$ cat src/rtl/fifo_stream_arbiter.sv
// fifo_stream_arbiter: round-robin merge of N_SRC first-word-fall-through
// source FIFOs into one registered output stream with bounded bursts.
// Optional build macro ARB_SOURCE_TAG_EN: replaces the top 3 bits of each
// output word with the index of the source it came from.
module fifo_stream_arbiter #(
  parameter int N_SRC      = 4,
  parameter int DATA_WIDTH = 32,
  parameter int MAX_BURST  = 16
) (
  input  logic                        BUS_CLK,
  input  logic                        BUS_RST,
  input  logic [N_SRC-1:0]            SRC_EMPTY,
  input  logic [N_SRC*DATA_WIDTH-1:0] SRC_DATA,
  output logic [N_SRC-1:0]            SRC_READ,
  input  logic                        OUT_READY,
  output logic                        OUT_WRITE,
  output logic [DATA_WIDTH-1:0]       OUT_DATA,
  output logic [N_SRC-1:0]            GRANT,
  output logic                        BUSY
);

  localparam int IDX_W = $clog2(N_SRC);
  localparam int CNT_W = $clog2(MAX_BURST + 1);
  localparam logic [CNT_W-1:0] BURST_LAST = CNT_W'(MAX_BURST - 1);
  localparam logic [IDX_W-1:0] IDX_LAST   = IDX_W'(N_SRC - 1);

  typedef enum logic {
    ST_IDLE,
    ST_GRANT
  } state_t;

  state_t                  state_q, state_d;
  logic [N_SRC-1:0]        grant_q, grant_d;
  // Index of the current grant while busy; doubles as the round-robin
  // "last granted" pointer while idle.
  logic [IDX_W-1:0]        last_q, last_d;
  logic [CNT_W-1:0]        count_q, count_d;
  logic                    out_write_q, out_write_d;
  logic [DATA_WIDTH-1:0]   out_data_q, out_data_d;

  logic [DATA_WIDTH-1:0]   src_word [N_SRC];
  logic [DATA_WIDTH-1:0]   cur_word;
  logic                    any_req;
  logic                    found;
  logic [IDX_W-1:0]        sel_idx;
  logic [IDX_W-1:0]        cand_idx;
  int                      cand;
  logic                    pop;

  for (genvar i = 0; i < N_SRC; i++) begin : g_slice
    assign src_word[i] = SRC_DATA[i*DATA_WIDTH +: DATA_WIDTH];
  end

  assign cur_word = src_word[last_q];
  assign any_req  = |(~SRC_EMPTY);

  // Rotating priority scan: first non-empty source after the last granted one.
  always_comb begin
    found    = 1'b0;
    sel_idx  = last_q;
    cand     = 0;
    cand_idx = '0;
    for (int k = 1; k <= N_SRC; k++) begin
      cand = int'(last_q) + k;
      if (cand >= N_SRC) cand = cand - N_SRC;
      cand_idx = IDX_W'(cand);
      if (!found && !SRC_EMPTY[cand_idx]) begin
        found   = 1'b1;
        sel_idx = cand_idx;
      end
    end
  end

  // Next-state, pop strobe and output-register load for the grant FSM.
  always_comb begin
    // NOTE: every signal driven here gets a default first, so no path can
    // leave it unassigned and infer a latch.
    state_d     = state_q;
    grant_d     = grant_q;
    last_d      = last_q;
    count_d     = count_q;
    out_write_d = 1'b0;
    out_data_d  = out_data_q;
    pop         = 1'b0;
    SRC_READ    = '0;

    unique case (state_q)
      ST_IDLE: begin
        if (any_req) begin
          state_d          = ST_GRANT;
          last_d           = sel_idx;
          grant_d          = '0;
          grant_d[sel_idx] = 1'b1;
          count_d          = '0;
        end
      end
      ST_GRANT: begin
        pop = OUT_READY && !SRC_EMPTY[last_q];
        if (pop) begin
          SRC_READ[last_q] = 1'b1;
          out_write_d      = 1'b1;
`ifdef ARB_SOURCE_TAG_EN
          out_data_d       = {3'(last_q), cur_word[DATA_WIDTH-4:0]};
`else
          out_data_d       = cur_word;
`endif
          count_d          = count_q + 1'b1;
          if (count_q == BURST_LAST) begin
            state_d = ST_IDLE;
            grant_d = '0;
          end
        end else if (SRC_EMPTY[last_q]) begin
          // Source ran dry: release the grant, unused budget is dropped.
          state_d = ST_IDLE;
          grant_d = '0;
        end
      end
      default: state_d = ST_IDLE;
    endcase

    // A pop must not reach the source FIFO in a cycle that is being reset.
    if (BUS_RST) SRC_READ = '0;
  end

  // State and output registers with synchronous reset.
  always_ff @(posedge BUS_CLK) begin
    // NOTE: non-blocking assignments so every register samples the values
    // from before this edge, independent of statement order.
    if (BUS_RST) begin
      state_q     <= ST_IDLE;
      grant_q     <= '0;
      last_q      <= IDX_LAST;
      count_q     <= '0;
      out_write_q <= 1'b0;
      out_data_q  <= '0;
    end else begin
      state_q     <= state_d;
      grant_q     <= grant_d;
      last_q      <= last_d;
      count_q     <= count_d;
      out_write_q <= out_write_d;
      out_data_q  <= out_data_d;
    end
  end

  assign GRANT     = grant_q;
  assign OUT_WRITE = out_write_q;
  assign OUT_DATA  = out_data_q;
  assign BUSY      = (state_q == ST_GRANT);

endmodule

$ cat config.mk
export PLATFORM = asap7
export DESIGN_NAME = fifo_stream_arbiter
export DESIGN_NICKNAME = d
export VERILOG_FILES = /design/src/rtl/fifo_stream_arbiter.sv
export SDC_FILE = /design/constraint.sdc
export NUM_CORES = 1
export LEC_CHECK = 0
export ABC_AREA = 1
export ABC_CLOCK_PERIOD_IN_PS = 465
export BUFFER_PORTS_ARGS = -buffer_cell BUFx4_ASAP7_75t_R
export CAP_MARGIN = 20
export CORE_AREA = 1.2 1.2 12.5 14.9
export CORNER = TC
export DETAILED_ROUTE_END_ITERATION = 10
export DIE_AREA = 0 0 13.7 16.1
export SLEW_MARGIN = 25
export SYNTH_ARGS = -nofsm -noshare
export SYNTH_HDL_FRONTEND = slang
export SYNTH_SLANG_ARGS = --single-unit
$ cat constraint.sdc
# times in ps, capacitances in fF
create_clock -name BUS_CLK -period 465 [get_ports BUS_CLK]
set_input_delay 93 -clock BUS_CLK [delete_from_list [all_inputs] [get_ports BUS_CLK]]
set_output_delay 93 -clock BUS_CLK [all_outputs]
set_load 2 [all_outputs]
## Word level (Yosys, flattened, before mapping)

Index checks and enable logic that the tools add are counted.

- Register bits after elaboration: 45
- Bits of input ports: 135
- Output and inout port bits: 42
- Word-level logic and storage cells: 99

- Add/subtract/negate cells: 9
- Magnitude comparators: 13
- Eq/ne operators: 5
- Muxes and demuxes: 45
- Bitwise gates (word level): 3
- Reductions and logical operators: 18

Operators with widths:

| cell | number |
|---|---|
| $bmux W32 S2 | 1 |
| $mux W32 | 2 |
| $mux W4 | 7 |
| $lt A2 B3 Y1 const B | 6 |
| $mux W2 | 8 |
| $mux W1 | 15 |
| $ge A3 B3 Y1 const B | 4 |
| $bmux W1 S2 | 5 |
| $mux W5 | 2 |
| $pmux W5 S2 | 1 |
| $pmux W4 S2 | 1 |
| $sub A2 B1 Y2 const B | 4 |
| $add A2 B2 Y3 const B | 2 |
| $logic_and A1 B1 Y1 | 6 |
| $logic_not A1 Y1 | 6 |
| $reduce_and A2 Y1 | 3 |
| $add A5 B1 Y5 const B | 1 |
| $eq A5 B4 Y1 const B | 1 |
| $add A2 B3 Y4 const B | 1 |
| $demux W1 S2 | 2 |
| $ge A2 B1 Y1 const B | 2 |
| $ge A4 B3 Y1 const B | 1 |
| $not A4 Y4 | 1 |
| $reduce_or A4 Y1 | 1 |
| other kinds (10) | 10 |

## Depth between registers and ports, before layout

Gate-level depths: netlist (run 1).

- Word-level depth: 20
- Gate-level depth with buffers: 11
- Depth with buffers taken out: 11

## Least setup slack after synthesis (run 1)

No wires, ideal clock.

- Path type: in2out
- From: input SRC_EMPTY[1]
- To: output SRC_READ[0]
- Arrival: 252.7 ps
- Required time: 372.0 ps
- Path slack: 119.3 ps
- Stages on the path: 8
- Path buffers: 1
- Cells stage by stage: INVx1 NOR2x1 OAI21x1 OA21x2 NAND2x1 NOR2x2 BUFx2 AND3x1

- Longest elaborated chain between the ends: 7

Ends and longest elaborated chain:

| item | RTL line | RTL |
|---|---|---|
| from (decl) | 12 | `input logic [N_SRC-1:0] SRC_EMPTY,` |
| $bmux W1 S2 | 98 | `pop = OUT_READY && !SRC_EMPTY[last_q];` |
| $mux W1 (not written as such) | 98 |  |
| $logic_not A1 Y1 | 98 |  |
| $logic_and A1 B1 Y1 | 98 |  |
| $mux W4 | 99 | `if (pop) begin` |
| $mux W4 | 87 | `unique case (state_q)` |
| $mux W4 | 122 | `if (BUS_RST) SRC_READ = '0;` |
| to (decl) | 14 | `output logic [N_SRC-1:0] SRC_READ,` |

Every way passes these cells. The select of a mux whose other input is x is not followed.

## Worst setup path after layout (run 1)

- From: register last_q[0]
- To: output SRC_READ[1]

- Longest elaborated chain between the ends: 7
- Elaborated cells on any way between the ends: 12
- Those cells by class: order compare (2); mux (7); reduce/logical (3)

Ends and longest elaborated chain:

| item | RTL line | RTL |
|---|---|---|
| from (decl) | 36 | `logic [IDX_W-1:0] last_q, last_d;` |
| from (signal assigned) | 139 | `last_q <= last_d;` |
| $lt A2 B3 Y1 (not written as such), or another cell as far along | 100 | `SRC_READ[last_q] = 1'b1;` |
| $logic_and A1 B1 Y1 (not written as such) / $mux W1 (equally long branches) | 100, 98 |  |
| $mux W1 (not written as such) / $logic_not A1 Y1 (equally long branches) | 100, 98 |  |
| $demux W1 S2 / $logic_and A1 B1 Y1 (equally long branches) | 100, 98 |  |
| $mux W4 (*) | 99 |  |
| $mux W4 (*) | 87 |  |
| $mux W4 (*) | 122 |  |

Every way passes the cells marked *; elsewhere a longest branch is shown, timed or not. The select of a mux whose other input is x is not followed.

==> key figures, run 1 <==
Synth
  – Syn_area_per_cell: 0.124 um^2
  – Synth Instances: ~360
  – Synth unique cells: 30
  – Post-synthesis register bit count: 45
  – Sequential-to-total area share from yosys stat: 29.4%
  – Syn. warnings: 1
  – Synthesized area: between 40 and 50 um^2
  – Post-Syn Nets: 494

Cells and area
  – Final net count: roughly 660
  – Area grow syn2layout: 45.3%
  – FILL cells: 786
  – Antenna cells: 0
  – Share of cells above drive strength 1: roughly 54%

Clocking
  – CTS tree: built
  – Hold Buf Count CTS: 0
  – Clk Latency, worst-skew pair: roughly 58 ps
  – Post_cts resized: 0
  – Clk root buf: BUFx4
  – Post-CTS setup buffer count: 0
  – Clock sink count: 45
  – H-tree level count: 2
  – TritonCTS Buffers: 5
  – Clock Pin Slew Worst Setup and Hold Paths: 27 ps
  – Clk buf depth: 2

Place
  – Detailed Place HPWL: 1070 um
  – IO Port Bufs: 176
  – RD Place Congestion: 0.545

Routing
  – Vias per inst: 6.62
  – DRC errors left: 0
  – Routed wire per std cell: 2.22 um
  – Via count: roughly 4.1k
  – Final ANT Viol Nets: 0
  – Final Routed Wirelength: 1380 um
  – 1st-iter DRT viols: 98
  – Drt first pass iters: 5

Setup path
  – R2R Setup Slk: ~110 ps
  – Setup crit start kind: flip-flop
  – Worst R2R Start: last_q[0]
  – Setup crit end: SRC_READ[1]
  – R2R cell count: 10
  – Critical path arrival: 342 ps
  – Critical Path RT: around 370 ps
  – R2r endpoint: last_q[1]
  – Critical Path Fanout Max: 14
  – Crit end category: primary output
  – CP Launch Point: last_q[0]
  – Crit path kind: flip-flop to primary output

Timing
  – Hold Fails Final Rpt: 0
  – Worst hold slack: 55.9 ps
  – Setup TNS: 0 ps
  – Least-Margin Pin Slew: roughly 130 ps
  – Slew Limit Fails: 0
  – RSZ-0062 raised after global routing: no
  – Final setup vio count: 0
  – Max frequency: ~2300 MHz
  – Setup Skew: 3.28 ps
  – Crit path time final: 435 ps
  – Relative slew margins: between 50% and 60%
  – Period utilization: 93.5%

GRT
  – Largest net degree at the start of global routing: 38
  – First-pass GRT wire length: 2120 um
  – Grt ovf: 0
  – Number of global-route vias before repair: about 4.1k
  – Tot GR Track Use: 7.44%

Pwr
  – Power per Cell Area: 11,200 nW/um^2
  – Worst VDD drop: about 3600 uV
  – P_leak: just over 60 nW

Floorplan
  – Die Span Y: 16.1 um
  – IO Count: 177
  – Die area: 221 um^2
  – Chip Width: 13.7 um
  – Starting density of the core: 29.5%
  – Core area: roughly 150 um^2
  – Site row count: 50

Outcome
  – Outcome: finished, final reports clean

Worst hold path
  – Hold path start: BUS_RST
  – Hold WC Path Type: input pin to flip-flop
  – Hold path depth: 2

Run
  – Max-capacitance violation count: 0
## how the worst min path moves through the flow
stage	end	slack, ps
2_1_floorplan	count_q[1]	67
3_3_place_gp	count_q[1]	70
3_5_place_dp	GRANT[0]	70
4_1_cts	GRANT[0]	55
5_1_grt	GRANT[0]	55
6_report	GRANT[0]	56
## cell usage in the layout (no fill, tap or decap), types with 10 or more instances in the layout
cell type and count:
AO22x1 32, BUFx4 181, AO221x1 33, OAI21x1 19, NOR2x1 22, OA21x2 68, DFFHQNx1 45, INVx1 47
AOI21x1 10, NAND2x1 14, AND2x2 12
## flip-flops by register name (all words and copies together) (netlist names)
name and count:
BUSY 1, GRANT 4, OUT_DATA 32, OUT_WRITE 1, count_q 5, last_q 2
## area by class of cell
class	instances	area [um^2]	share of cell area, %
well taps	100	2.92	4.49
flip-flops and latches	45	13.1	20.2
repair buffers	182	18.5	28.5
clock buffers	7	1.06	1.64
inverters	50	2.27	3.50
clock inverters	1	0.0729	0.112
multi-input cells	237	27.0	41.6
## metrics by stage
stage	worst slack [ps]	cells	total power [mW]	area (um^2)	utilization [%]
final	30.4	622	0.727	64.9	42.8
after global routing	15.7	622	0.757	64.9	42.8
after CTS	29.0	622	0.733	64.9	42.8
after detailed placement	68.8	614	0.650	63.8	42.1
after global placement	72.6	614	0.648	63.8	42.1
after floorplan	119	359	0.553	44.7	-
## kinds of logic after synthesis
family,synth area share (%)
simple gates,15.1
xor+xnor,1.08
compound gates,44.2
flops,29.4
buf+inv,10.2
## critical path, cell delays in order (launching register included)
cell,delay (ps)
DFFHQNx1,84
AND2x2,42
OAI21x1,14
OA21x2,28
NAND2x1,17
NOR2x2,35
AND3x1,35
BUFx4,26
## layer usage
metal | track usage, % | wire [um] | up-vias
M1 | - | - | 1604
M2 | 15.6 | 515 | 2122
M3 | 14.0 | 608 | 277
M4 | 2.26 | 115 | 113
M5 | 4.67 | 141 | 0
M6 | 0 | 0 | 0
M7 | 0 | 0 | -
## Yosys cell counts, drive strengths merged
cell type	number	area share, %
AND2	12	2.3
AND3	7	1.4
AND4	1	0.23
AO21	3	0.59
AO22	32	9.4
AO221	33	11
AOI21	10	2.6
AOI22	1	0.33
BUF	27	5.1
DFFHQN	45	29
INV	50	5.1
NAND2	17	3.7
NAND3	2	0.72
NOR2	24	5.0
NOR3	3	1.4
OA21	68	16
OAI21	19	5.0
OR3	1	0.20
OR4	1	0.23
XNOR2	2	0.72
XOR2	1	0.36
## report_power, final
| group | switching [mW] | total, mW | internal, mW |
|---|---|---|---|
| combinational | 0.247 | 0.464 | 0.217 |
| clock | 0.0396 | 0.0853 | 0.0457 |
| sequential | 0.0169 | 0.178 | 0.161 |
| total | 0.304 | 0.727 | 0.423 |
Note: power is estimated with default switching activity, not from simulation.
==> run 2, diff against run 1 <==
--- a/config.mk
+++ b/config.mk
@@ -11,6 +11,6 @@
 export CAP_MARGIN = 20
-export CORE_AREA = 1.2 1.2 12.5 14.9
+export CORE_AREA = 1.2 1.2 14.2 13.1
 export CORNER = TC
 export DETAILED_ROUTE_END_ITERATION = 10
-export DIE_AREA = 0 0 13.7 16.1
+export DIE_AREA = 0 0 15.4 14.3
 export SLEW_MARGIN = 25
--- a/constraint.sdc
+++ b/constraint.sdc
@@ -4,2 +4,2 @@
 set_output_delay 93 -clock BUS_CLK [all_outputs]
-set_load 2 [all_outputs]
+set_load 0.5 [all_outputs]
==> run 2 against run 1 <==
Flip-flop and latch count unchanged. Sequential power barely moved. Clock-buffer cell count unchanged. Final cell count fell by 2.1%. Fmax up 0.59%. Clock skew is 1.3 ps higher. Hold slack worse by 2.0 ps. Routed wire length increased by 1.7%. First-iteration DRC count up 31%. Critical path depth stayed put. Largest cell class unchanged. Largest power group unchanged. Highest routed layer unchanged.
==> key figures, run 2 (synthesis results as in run 1) <==
Outcome
  – Outcome: finished, final reports clean

Setup path
  – Critical Path RT: ~370 ps
  – Top delay family on crit path: simple AND/OR/NAND/NOR gates
  – Worst stage delay on the critical path: 84 ps
  – Setup crit start kind: flip-flop
  – R2R cell count: 8
  – Critical Path Fanout Max: 16
  – Critical path arrival: 339 ps
  – Worst R2R Start: last_q[0]
  – Crit-path cells: AND2x2 -> OAI21x1 -> OA21x2 -> NAND2x1 -> NOR2x2 -> AND3x1 -> BUFx4
  – Crit end category: primary output
  – CP max-delay cell: DFFHQNx1
  – Buffers and inverters on the worst path: 1
  – R2R Setup Slk: 88 ps
  – R2r endpoint: OUT_DATA[12]
  – Crit path kind: flip-flop to primary output

Cells and area
  – Max reg flops: 32
  – Commonest non-fill, non-tap cell in the layout: BUFx4
  – Final Core Density: 43.2%
  – Share of cells above drive strength 1: 54.1%
  – Antenna cells: 0
  – Final net count: 657
  – FILL cells: 759
  – Finished Layout Cells: around 610
  – Most frequent cells in the layout: BUFx4 (181), OA21x2 (68), INVx1 (47)
  – Area grow syn2layout: 45.0%

Clocking
  – H-tree level count: 2
  – Post-CTS setup buffer count: 0
  – Clk buf depth: 2
  – TritonCTS Buffers: 5
  – CTS tree: built
  – Clock Pin Slew Worst Setup and Hold Paths: approximately 29 ps
  – Clock sink count: 45
  – Clk root buf: BUFx4
  – Post_cts resized: 0
  – Hold Buf Count CTS: 0
  – Clk Latency, worst-skew pair: roughly 60 ps

Place
  – Detailed Place HPWL: around 1100 um
  – Pre-CTS setup slack: 60.2 ps
  – RD Place Congestion: 0.567
  – Placed Cells: 601
  – IO Port Bufs: 176

Floorplan
  – Site row count: 43
  – Chip Width: roughly 15 um
  – Die Span Y: 14.3 um
  – Core area: roughly 150 um^2
  – Die area: 220 um^2
  – IO Count: 177
  – Starting density of the core: 29.8%

Pwr
  – Combinational Power Share: a little over three fifths
  – Worst VDD drop: 4010 uV
  – NetSw: just under 0.3 mW
  – Sw Ratio: 40.7%
  – Power, Total: 0.725 mW
  – Power per Cell Area: 11,200 nW/um^2
  – Int Power: approximately 0.43 mW
  – Clock share of power: 12.8%
  – Seq pwr share: 24.1%
  – P_leak: 61.5 nW

Routing
  – Routed wire per std cell: 2.31 um
  – Vias per inst: approximately 6.8
  – Final ANT Viol Nets: 0
  – 1st-iter DRT viols: 128
  – DRC errors left: 0
  – Final Routed Wirelength: 1410 um
  – Drt first pass iters: 4
  – Via count: 4,140

Worst hold path
  – Hold path start: BUS_RST
  – Hold WC Path Type: input pin to flip-flop
  – Hold path depth: 2
  – Worst Hold Endpoint: GRANT[0]

Timing
  – Period utilization: 92.9%
  – Relative slew margins: 64.8%
  – PnR worst setup slack: between 30 and 40 ps
  – Final setup vio count: 0
  – Least-Margin Pin Slew: 113 ps
  – Max frequency: approximately 2300 MHz
  – Hold Fails Final Rpt: 0
  – Slew Limit Fails: 0
  – Setup TNS: 0 ps
  – RSZ-0062 raised after global routing: no
  – Crit path time final: 432 ps
  – Setup Skew: 4.54 ps

GRT
  – Largest net degree at the start of global routing: 38
  – First-pass GRT wire length: about 2200 um
  – Number of global-route vias before repair: 4,012
  – Grt ovf: 0
  – Tot GR Track Use: 7.58%

Run
  – Max-capacitance violation count: 0
## run 2: changes by cell type in the layout (fill, tap and decap cells not counted), sizes merged
cell | previous run | this run
BUF | 189 | 190
## run 2: worst max path at each step
stage,slack (ps),end,startpoint,cells past startpoint
2_1_floorplan,127,SRC_READ[0],SRC_EMPTY[1],8
3_3_place_gp,64,OUT_DATA[27],SRC_EMPTY[3],10
3_5_place_dp,60,OUT_DATA[6],SRC_EMPTY[3],10
4_1_cts,33,SRC_READ[2],last_q[0],7
5_1_grt,20,SRC_READ[1],last_q[0],7
6_report,33,SRC_READ[2],last_q[0],7
## run 2: layer usage
layer | global-route usage [%] | vias up | wire length (um)
M7 | 0 | - | 0
M1 | - | 1606 | -
M2 | 17.4 | 2150 | 588
M3 | 13.6 | 297 | 598
M4 | 3.09 | 87 | 133
M5 | 2.98 | 0 | 85
M6 | 0 | 0 | 0
## run 2: final cells by class
cell class	instances	area, um^2	share of cell area, %
tap	86	2.51	3.87
inverter	50	2.27	3.51
sequential	45	13.1	20.3
clock inverter	1	0.117	0.180
clock buffer	7	1.15	1.78
timing repair buffer	183	18.6	28.8
multi-input combinational	237	27.0	41.7
## run 2: per-stage QoR
| stage | instance area [um^2] | hold slack (ps) |
|---|---|---|
| final | 64.8 | 53.9 |
| after CTS | 64.8 | 54.1 |
| after detailed placement | 63.5 | 70.8 |
| after global placement | 63.5 | 69.9 |
| after floorplan | 44.7 | 67.1 |
| after global routing | 64.8 | 52.7 |
## run 2: power groups by stage
stage | combinational (mW) | sequential [mW] | clock [mW]
floorplan | 0.365 | 0.175 | 0
global placement | 0.458 | 0.180 | 0
detailed placement | 0.458 | 0.180 | 0
CTS | 0.460 | 0.175 | 0.0944
global route | 0.482 | 0.176 | 0.0975
finish | 0.457 | 0.175 | 0.0930
==> run 3, diff against run 2 <==
==> constraint.sdc (replaced) <==
# times in ps, capacitances in fF
create_clock -name BUS_CLK -period 465 [get_ports BUS_CLK]
set_input_delay 23.25 -clock BUS_CLK [delete_from_list [all_inputs] [get_ports BUS_CLK]]
set_output_delay 23.25 -clock BUS_CLK [all_outputs]
set_load 0.5 [all_outputs]
==> run 3 against run 2 <==
Clock-buffer cell count decreased by 1. Final area decreased by 1.0%. Hold slack got worse by 53 ps. Critical endpoint unchanged. Non-clock buffer count decreased by 1. Global-route usage decreased by 0.14 points. Via count decreased by 1.1%. Largest power group unchanged. Flip-flop and latch count unchanged. Combinational power decreased by 2%.
==> key figures, run 3 (synthesis results as in run 1) <==
Outcome
  – Outcome: finished, final reports clean

Pwr
  – Worst VDD drop: 2600 uV
  – Sw Ratio: 42.0%
  – Clock share of power: 9.3%
  – Combinational Power Share: 64.8%
  – Power per Cell Area: 10,800 nW/um^2
  – NetSw: 0.290 mW
  – Seq pwr share: 26.0%
  – Int Power: 0.400 mW
  – P_leak: 60.3 nW

Clocking
  – TritonCTS Buffers: 5
  – Clk Latency, worst-skew pair: 58 ps
  – Clock sink count: 45
  – Clk buf depth: 2
  – Clk root buf: BUFx4
  – H-tree level count: 2
  – Clock Pin Slew Worst Setup and Hold Paths: approximately 27 ps
  – CTS tree: built
  – Post_cts resized: 0

Floorplan
  – Die Span Y: 14.3 um
  – Die area: around 220 um^2
  – Site row count: 43
  – Chip Width: 15.4 um
  – Core area: 150 um^2
  – IO Count: 177
  – Starting density of the core: 29.8%

Timing
  – RSZ-0062 raised after global routing: no
  – Relative slew margins: 40.2%
  – Setup TNS: 0 ps
  – Hold Fails Final Rpt: 0
  – Max frequency: 2290 MHz
  – Crit path time final: 436 ps
  – Final setup vio count: 0
  – Slew Limit Fails: 0
  – Least-Margin Pin Slew: 191 ps
  – Setup Skew: 3.06 ps
  – Period utilization: 93.8%

Routing
  – DRC errors left: 0
  – Final ANT Viol Nets: 0
  – Drt first pass iters: 4
  – M3 Wirelength: 577 um
  – 1st-iter DRT viols: 80
  – Final Routed Wirelength: 1400 um
  – Top layer reached by signal wires: M5
  – Vias per inst: 6.74
  – DR WL M4: 156 um
  – Via count: 4,096
  – M2 WL: between 500 and 600 um
  – Routed wire per std cell: 2.29 um

Setup path
  – Crit path kind: flip-flop to primary output
  – Crit-path cells: AND2x2 -> OAI21x1 -> OA21x2 -> NAND2x1 -> NOR2x2 -> BUFx3 -> AND3x1 -> BUFx4
  – R2r endpoint: OUT_DATA[14]
  – Worst stage delay on the critical path: 95 ps
  – CP max-delay cell: DFFHQNx1
  – Buffers and inverters on the worst path: 2
  – Worst R2R Start: last_q[0]
  – Critical Path Fanout Max: 26
  – R2R Setup Slk: 96 ps
  – Critical path arrival: 413 ps
  – R2R cell count: 8
  – Top delay family on crit path: simple AND/OR/NAND/NOR gates
  – Crit end category: primary output
  – Setup crit start kind: flip-flop
  – Critical Path RT: approximately 440 ps

Cells and area
  – Finished Layout Cells: between 600 and 700
  – Commonest non-fill, non-tap cell in the layout: BUFx4
  – Final Core Density: 42.8%
  – Share of cells above drive strength 1: 54.0%
  – Antenna cells: 0
  – Area grow syn2layout: 43.5%
  – Max reg flops: 32
  – Final net count: 656
  – Most frequent cells in the layout: BUFx4 (181), OA21x2 (68), INVx1 (47)

GRT
  – Number of global-route vias before repair: 3,868
  – Tot GR Track Use: between 7 and 8%
  – Grt ovf: 0
  – First-pass GRT wire length: 2110 um
  – Largest net degree at the start of global routing: 34

Place
  – RD Place Congestion: 0.575
  – Placed Cells: ~600
  – Detailed Place HPWL: between 1000 and 1500 um
  – IO Port Bufs: between 150 and 200

Run
  – Max-capacitance violation count: 0

Worst hold path
  – Hold path start: BUS_RST
  – Hold path depth: 3
  – Worst Hold Endpoint: GRANT[0]
  – Hold WC Path Type: input pin to flip-flop
## run 3: repair_timing
item	4_1_cts	5_1_grt
hold buffers	1	0
setup buffers	0	0
endpoints found under the hold margin	5	0
## run 3: worst min-delay path: stages
cell	delay [ps]
BUFx2	13
BUFx4	28
AOI21x1	10
## run 3: worst max-delay path by stage
| stage | end | slack, ps | start | cells past startpoint |
|---|---|---|---|---|
| after global routing | SRC_READ[2] | 11 | last_q[0] | 8 |
| after detailed placement | SRC_READ[2] | 95 | last_q[0] | 8 |
| after global placement | SRC_READ[3] | 100 | last_q[0] | 8 |
| after CTS | SRC_READ[2] | 27 | last_q[0] | 8 |
| final | SRC_READ[2] | 29 | last_q[0] | 8 |
| after floorplan | last_q[1] | 180 | last_q[0] | 10 |
## run 3: per-stage QoR
| stage | setup WS (ps) | instance area, um^2 | hold slack (ps) | total power, mW |
|---|---|---|---|---|
| floorplan | 180 | 44.7 | 39.9 | 0.540 |
| global placement | 100 | 63.3 | 51.6 | 0.633 |
| detailed placement | 94.6 | 63.3 | 51.6 | 0.635 |
| CTS | 27.2 | 64.1 | 0.837 | 0.696 |
| global route | 10.9 | 64.1 | 1.09 | 0.722 |
| finish | 28.7 | 64.1 | 1.21 | 0.690 |
## run 3: metal layers
metal / vias to the layer above / global-route usage (%)
M7: - / 0
M6: 0 / 0
M5: 0 / 2.78
M4: 89 / 3.37
M3: 321 / 13.0
M2: 2082 / 17.4
M1: 1604 / -
## run 3: power groups by stage
stage                     clock [mW]  combinational (mW)  sequential [mW]
after floorplan                    0               0.365            0.175
after global placement             0               0.449            0.184
after detailed placement           0               0.450            0.185
after CTS                     0.0648               0.452            0.179
after global routing          0.0685               0.473            0.181
final                         0.0642               0.447            0.179
## run 3: final cells by class
| class | instances | area [um^2] |
|---|---|---|
| Fill cell | 751 | 85.7 |
| Multi-Input combinational cell | 237 | 27.0 |
| Timing Repair Buffer | 182 | 18.5 |
| Clock buffer | 6 | 0.583 |
| Clock inverter | 2 | 0.175 |
| Inverter | 50 | 2.27 |
| Sequential cell | 45 | 13.1 |
| Tap cell | 86 | 2.51 |
